### src/rtl/dm_pkg.sv
// dm_pkg: shared types and constants for the dm_responder data-memory block.
//   state_t        : responder FSM states (IDLE, WAIT, RESP)
//   BYTES_PER_WORD : bytes moved per word access
//   WAIT_W         : width of the wait-state counter (covers 0..15)
package dm_pkg;

  typedef enum logic [1:0] {
    IDLE = 2'd0,
    WAIT = 2'd1,
    RESP = 2'd2
  } state_t;

  localparam int BYTES_PER_WORD = 4;
  localparam int WAIT_W         = 4;

endpackage

### src/rtl/dm_byte_ram.sv
// dm_byte_ram: 2**ADDR_W x 8 byte array with one word-wide port.
//   clk       in  : rising-edge clock
//   rst_n     in  : async active-low reset (clears the read register only)
//   we        in  : write the addressed word, big-endian
//   re        in  : capture the addressed word into rdata
//   clr       in  : load rdata with zero (write / error responses)
//   word_addr in  : word index (byte address without the two LSBs)
//   wdata     in  : write data, wdata[31:24] lands at the lowest byte address
//   rdata     out : registered read data, holds until the next re/clr
module dm_byte_ram
  import dm_pkg::*;
#(
  parameter int ADDR_W = 8
) (
  input  logic              clk,
  input  logic              rst_n,
  input  logic              we,
  input  logic              re,
  input  logic              clr,
  input  logic [ADDR_W-3:0] word_addr,
  input  logic [31:0]       wdata,
  output logic [31:0]       rdata
);

  localparam int DEPTH = 2**ADDR_W;

  logic [7:0] mem [DEPTH];

  // Storage write port; contents are deliberately not reset.
  always_ff @(posedge clk) begin
    if (we) begin
      for (int b = 0; b < BYTES_PER_WORD; b++) begin
        mem[{word_addr, b[1:0]}] <= wdata[31-8*b -: 8];
      end
    end
  end

  // Read register doubles as the response data register, so it holds between accesses.
  always_ff @(posedge clk or negedge rst_n) begin
    if (!rst_n) begin
      rdata <= 32'h0000_0000;
    end else if (re) begin
      rdata <= {mem[{word_addr, 2'd0}], mem[{word_addr, 2'd1}],
                mem[{word_addr, 2'd2}], mem[{word_addr, 2'd3}]};
    end else if (clr) begin
      rdata <= 32'h0000_0000;
    end else begin
      rdata <= rdata;
    end
  end

endmodule

### src/rtl/dm_responder.sv
// dm_responder: valid/ready data-memory responder with WAIT_CYCLES wait states.
//   clk, rst_n            : clock, async active-low reset
//   req_valid/req_ready   : request handshake (one outstanding request)
//   req_write             : 1 = word write, 0 = word read
//   req_addr, req_wdata   : byte address, write data
//   rsp_valid             : one-cycle response strobe
//   rsp_rdata, rsp_err    : response payload, held until the next response
module dm_responder
  import dm_pkg::*;
#(
  parameter int ADDR_W      = 8,
  parameter int WAIT_CYCLES = 2
) (
  input  logic        clk,
  input  logic        rst_n,
  input  logic        req_valid,
  output logic        req_ready,
  input  logic        req_write,
  input  logic [31:0] req_addr,
  input  logic [31:0] req_wdata,
  output logic        rsp_valid,
  output logic [31:0] rsp_rdata,
  output logic        rsp_err
);

  // Misaligned or any bit above the decoded range is an error.
  function automatic logic addr_err(input logic [31:0] a);
    return (a[1:0] != 2'b00) || (|a[31:ADDR_W]);
  endfunction

  state_t            state, state_nxt;
  logic [WAIT_W-1:0] cnt;
  logic              lat_write, lat_err;
  logic [ADDR_W-3:0] lat_word;
  logic [31:0]       lat_wdata;

  logic              accept, exec;
  logic              op_write, op_err;
  logic [ADDR_W-3:0] op_word;
  logic [31:0]       op_wdata;

  assign accept = req_valid && req_ready;

  // Access operands: with zero wait states the access runs at the acceptance
  // edge, so the live request is used while in IDLE.
  always_comb begin
    if (state == IDLE) begin
      op_write = req_write;
      op_err   = addr_err(req_addr);
      op_word  = req_addr[ADDR_W-1:2];
      op_wdata = req_wdata;
    end else begin
      op_write = lat_write;
      op_err   = lat_err;
      op_word  = lat_word;
      op_wdata = lat_wdata;
    end
  end

  // Next state and the "access executes at this edge" strobe.
  always_comb begin
    state_nxt = state;
    exec      = 1'b0;
    case (state)
      IDLE: begin
        if (accept) begin
          exec      = (WAIT_CYCLES == 0);
          state_nxt = (WAIT_CYCLES == 0) ? RESP : WAIT;
        end else begin
          state_nxt = IDLE;
        end
      end
      WAIT: begin
        if (cnt == WAIT_W'(1)) begin
          exec      = 1'b1;
          state_nxt = RESP;
        end else begin
          state_nxt = WAIT;
        end
      end
      RESP:    state_nxt = IDLE;
      default: state_nxt = IDLE;
    endcase
  end

  // State, handshake outputs and response flag; outputs are decoded from the next state.
  always_ff @(posedge clk or negedge rst_n) begin
    if (!rst_n) begin
      state     <= IDLE;
      req_ready <= 1'b1;
      rsp_valid <= 1'b0;
      rsp_err   <= 1'b0;
    end else begin
      state     <= state_nxt;
      req_ready <= (state_nxt == IDLE);
      rsp_valid <= (state_nxt == RESP);
      rsp_err   <= exec ? op_err : rsp_err;
    end
  end

  // Request latch and wait-state counter.
  always_ff @(posedge clk or negedge rst_n) begin
    if (!rst_n) begin
      cnt       <= {WAIT_W{1'b0}};
      lat_write <= 1'b0;
      lat_err   <= 1'b0;
      lat_word  <= {(ADDR_W-2){1'b0}};
      lat_wdata <= 32'h0000_0000;
    end else if (accept) begin
      cnt       <= WAIT_W'(WAIT_CYCLES);
      lat_write <= req_write;
      lat_err   <= addr_err(req_addr);
      lat_word  <= req_addr[ADDR_W-1:2];
      lat_wdata <= req_wdata;
    end else if (state == WAIT) begin
      cnt       <= cnt - WAIT_W'(1);
    end else begin
      cnt       <= cnt;
    end
  end

  // Writes and errors clear the read register so rsp_rdata reads 0 for them.
  dm_byte_ram #(.ADDR_W(ADDR_W)) u_ram (
    .clk       (clk),
    .rst_n     (rst_n),
    .we        (exec && op_write && !op_err),
    .re        (exec && !op_write && !op_err),
    .clr       (exec && (op_write || op_err)),
    .word_addr (op_word),
    .wdata     (op_wdata),
    .rdata     (rsp_rdata)
  );

endmodule

### config.mk
export PLATFORM = asap7
export DESIGN_NAME = dm_responder
export DESIGN_NICKNAME = d
export VERILOG_FILES = /design/src/rtl/dm_pkg.sv /design/src/rtl/dm_byte_ram.sv /design/src/rtl/dm_responder.sv
export SDC_FILE = /design/constraint.sdc
export NUM_CORES = 2
export LEC_CHECK = 0
export BUFFER_PORTS_ARGS = -buffer_cell BUFx3_ASAP7_75t_R
export CORE_ASPECT_RATIO = 0.7
export CORE_UTILIZATION = 60
export CORNER = BC
export CTS_CLUSTER_SIZE = 20
export DETAILED_ROUTE_END_ITERATION = 16
export PLACE_DENSITY = 0.79
export SETUP_SLACK_MARGIN = 30.0
export SKIP_CTS_REPAIR_TIMING = 1
export SYNTH_ARGS = -nofsm -noshare
export SYNTH_HDL_FRONTEND = slang
export SYNTH_HIERARCHICAL = 1
export SYNTH_MINIMUM_KEEP_SIZE = 0
export SYNTH_SLANG_ARGS = --single-unit
### constraint.sdc
# times in ps, capacitances in fF
create_clock -name clk -period 390 [get_ports clk]
set_input_delay 58.5 -clock clk [delete_from_list [all_inputs] [get_ports clk]]
set_output_delay 58.5 -clock clk [all_outputs]
set_load 2 [all_outputs]
==> results_dict.tcl <==
set metrics [dict create \
    worstPathMaxFanout 36 \
    final_nets 10230 \
    r2r_start "state[0]" \
    period_minus_slack_ps 386.5 \
    path_class "reg -> reg" \
    worstSetupEndpointType "flop" \
    dr_wl_m3_mm 17.53 \
    synthXorXnorAreaFrac_pct 0.02291 \
    h-tree-depth 3 \
    antenna_left 0 \
    start_kind "flop" \
    drive_above_1_share_pct 20.19 \
    worstPathRequired_ps 477 \
    m2Wirelength_mm 12.53 \
    synthToLayoutAreaGrowth_pct 4.896 \
    synth_adder_area_share_pct 0 \
    fin_crit_sh_pct 99.11 \
    drc 0 \
    setup_violations 0 \
    hold_ws_ps 4.502 \
    max_clock_freq_ghz 2.587 \
    synth_simple_gate_area_share_pct 20.33 \
    final_hold_viol_count 0 \
    fin_tns_setup_ps 0 \
    worst_slack_ps 3.455 \
    io_buffers 102 \
    place_ws_ps 24.33 \
    die_height_um 42.42 \
    antenna_cells 0 \
    final_cells 10640 \
    p_per_area_nw_per_um2 22790 \
    hold_path_class "in -> async" \
    arrival_ps 474 \
    avgViaCountPerCell 9.453 \
    seq_area_frac_synth_pct 44.81 \
    leakage_nw 951.2 \
    start_util_pct 60.35 \
    final-max-slew-violation-count 0 \
    dieArea_sq_um 2534 \
    syn_area_sq_um 1400 \
    relSlewSlack_pct 27.25 \
    fin_skew_ps 15.61 \
    synth-compound-area-share_pct 27.05 \
    avgSynthCellArea_sq_um 0.1367 \
    grt_max_degree 65 \
    grt_pass1_vias 84850 \
    grt_overflow 0 \
    clk_pin_slew_worst_paths_ps 13 \
    grt_pass1_wl_mm 55.78 \
    cts_tree "done" \
    hpwl_mm 26.64 \
    cts_root_buf "BUFx16f" \
    routabilityCongestion 0.6405 \
    rows 149 \
    m4_length_mm 9.086 \
    cts_num_sinks 2128 \
    cap_violations 0 \
    cts_made_buffers 116 \
    p_total_mw 33.48 \
    async_flop_share_pct 3.759 \
    core_sq_um 2320 \
    grt_use_total_pct 18.19 \
    syn_inst 10250 \
    via_count 100600 \
    synth_comb_area_leader "compound AO/OA/AOI/OAI gates" \
    yosys_warnings 33 \
    die_x_um 59.74 \
    drt-pass1-iter-count 5 \
    io-pin-count 103 \
    worst_pin_slew_ps 232.8 \
    dp.cells 10320 \
    cts_buffer_depth 3 \
    ys_ff_latch 2128 \
    synth.distinct_cells 52 \
    routedWlPerCell_um 3.816 \
    clkLatencyLatePin_ps 95 \
    wl_mm 40.61 \
    drt_iter0_drc 2905 \
    ir_drop_uv 11230 \
    status "complete, no violations" \
    dominantRegCellSynth "DFFHQNx1" \
    rsz0062_at_grt "yes" \
    cp-startpoint "state[0]" \
]
[Yosys cell counts, types with 10 or more instances]
master	count	area share (%)
DFFASRHQNx1	80	2.2
OA33x2	17	0.18
OAI22x1	268	2.8
AND4x1	46	0.34
OR5x1	18	0.15
AO211x2	10	0.17
AND3x1	91	0.57
AOI21x1	71	0.59
AND2x2	222	1.4
AO32x1	30	0.25
OAI21x1	109	0.91
AO31x2	64	1.1
NAND2x1	225	1.4
AO222x2	30	0.37
OR3x1	291	1.8
OR4x1	105	0.77
OA31x2	55	0.86
OA222x2	51	0.64
NOR2x1	2094	13
OA211x2	171	1.4
AO22x1	16	0.15
AO221x1	139	1.4
OA21x2	131	0.95
AO33x2	16	0.17
BUFx6f	83	0.86
DFFHQNx1	2048	43
OR2x2	82	0.51
AO21x1	2186	14
INVx1	313	0.98
OA22x2	114	1.2
BUFx4f	86	0.72
BUFx3	233	1.5
BUFx2	687	3.6
[sequential cells by signal (all words and copies together), names as in the netlist]
register,flops
req_ready,1
lat_write,1
lat_word,6
state,1
u_ram/mem,2048
rsp_err,1
cnt,4
rsp_valid,1
u_ram/rdata,32
lat_err,1
lat_wdata,32
[placed cells by master (no fill, tap or decap), types with 109 or more instances in the layout]
| cell | count |
|---|---|
| OAI21x1 | 109 |
| OR3x1 | 285 |
| BUFx24 | 119 |
| DFFHQNx1 | 2048 |
| NOR2x1 | 2094 |
| OA211x2 | 171 |
| AO221x1 | 137 |
| OAI22x1 | 268 |
| BUFx3 | 457 |
| NAND2x1 | 222 |
| BUFx2 | 114 |
| OA22x2 | 114 |
| OA21x2 | 131 |
| AND2x2 | 218 |
| AO21x1 | 2163 |
| BUFx6f | 222 |
| INVx1 | 310 |
[report_power, final]
group          switching (mW)  internal [mW]
combinational            10.5           7.28
sequential              0.186           8.42
clock                    2.91           4.15
[worst paths after layout]
| kind | endpoint | slack, ps | cells past startpoint |
|---|---|---|---|
| setup / recovery | u_ram/rdata[31] | 3 | 11 |
| hold / removal | lat_word[2] | 5 | 3 |
| setup reg to reg | u_ram/rdata[31] | 3 | 11 |
| hold reg to reg | u_ram/mem[2][31] | 45 | 2 |
| max in group asynchronous | lat_wdata[29] | 310 | 4 |
| min in group clk | lat_wdata[0] | 5 | 4 |
[metrics by stage]
stage	util (%)	cell area, sq um
CTS	62.44	1449
finish	63.31	1469
global route	63.31	1469
global placement	60.07	1394
detailed placement	60.07	1394
floorplan	-	1404
[worst max-delay path, cell delays in order (launching register included)]
cell and delay (ps):
DFFASRHQNx1 45, AND2x4 22, NOR2x1 8, AO21x2 23, BUFx6f 18, AND2x4 33, BUFx6f 16, OA211x2 59
AO221x1 25, OR3x1 21, AO221x1 28, OA31x2 19
[area by class of cell]
cell class | instances | area, sq um
flip-flops and latches | 2128 | 627.5
well taps | 449 | 13.09
tie cells | 80 | 3.499
multi-input cells | 6700 | 666.5
repair buffers | 815 | 88.75
clock buffers | 145 | 53.46
fillers | 10450 | 851.3
clock inverters | 6 | 1.502
inverters | 319 | 14.49
[cells by family after synthesis]
group | after synthesis
simple gates | 3201
buf+inv | 1417
compound gates | 3496
xor+xnor | 2
other cells | 2
flops | 2128
[layer usage]
layer / GRT usage, % / share of wire (%) / vias to the layer above
M5: 3.441 / 3.0 / 88
M6: 0.5171 / 0.54 / 6
M2: 42.43 / 31 / 54440
M4: 10.60 / 22 / 999
M1: - / - / 34750
M7: 0.07840 / 0.054 / -
M3: 33.22 / 43 / 10320
No activity file was read; power rests on OpenSTA's default activity.
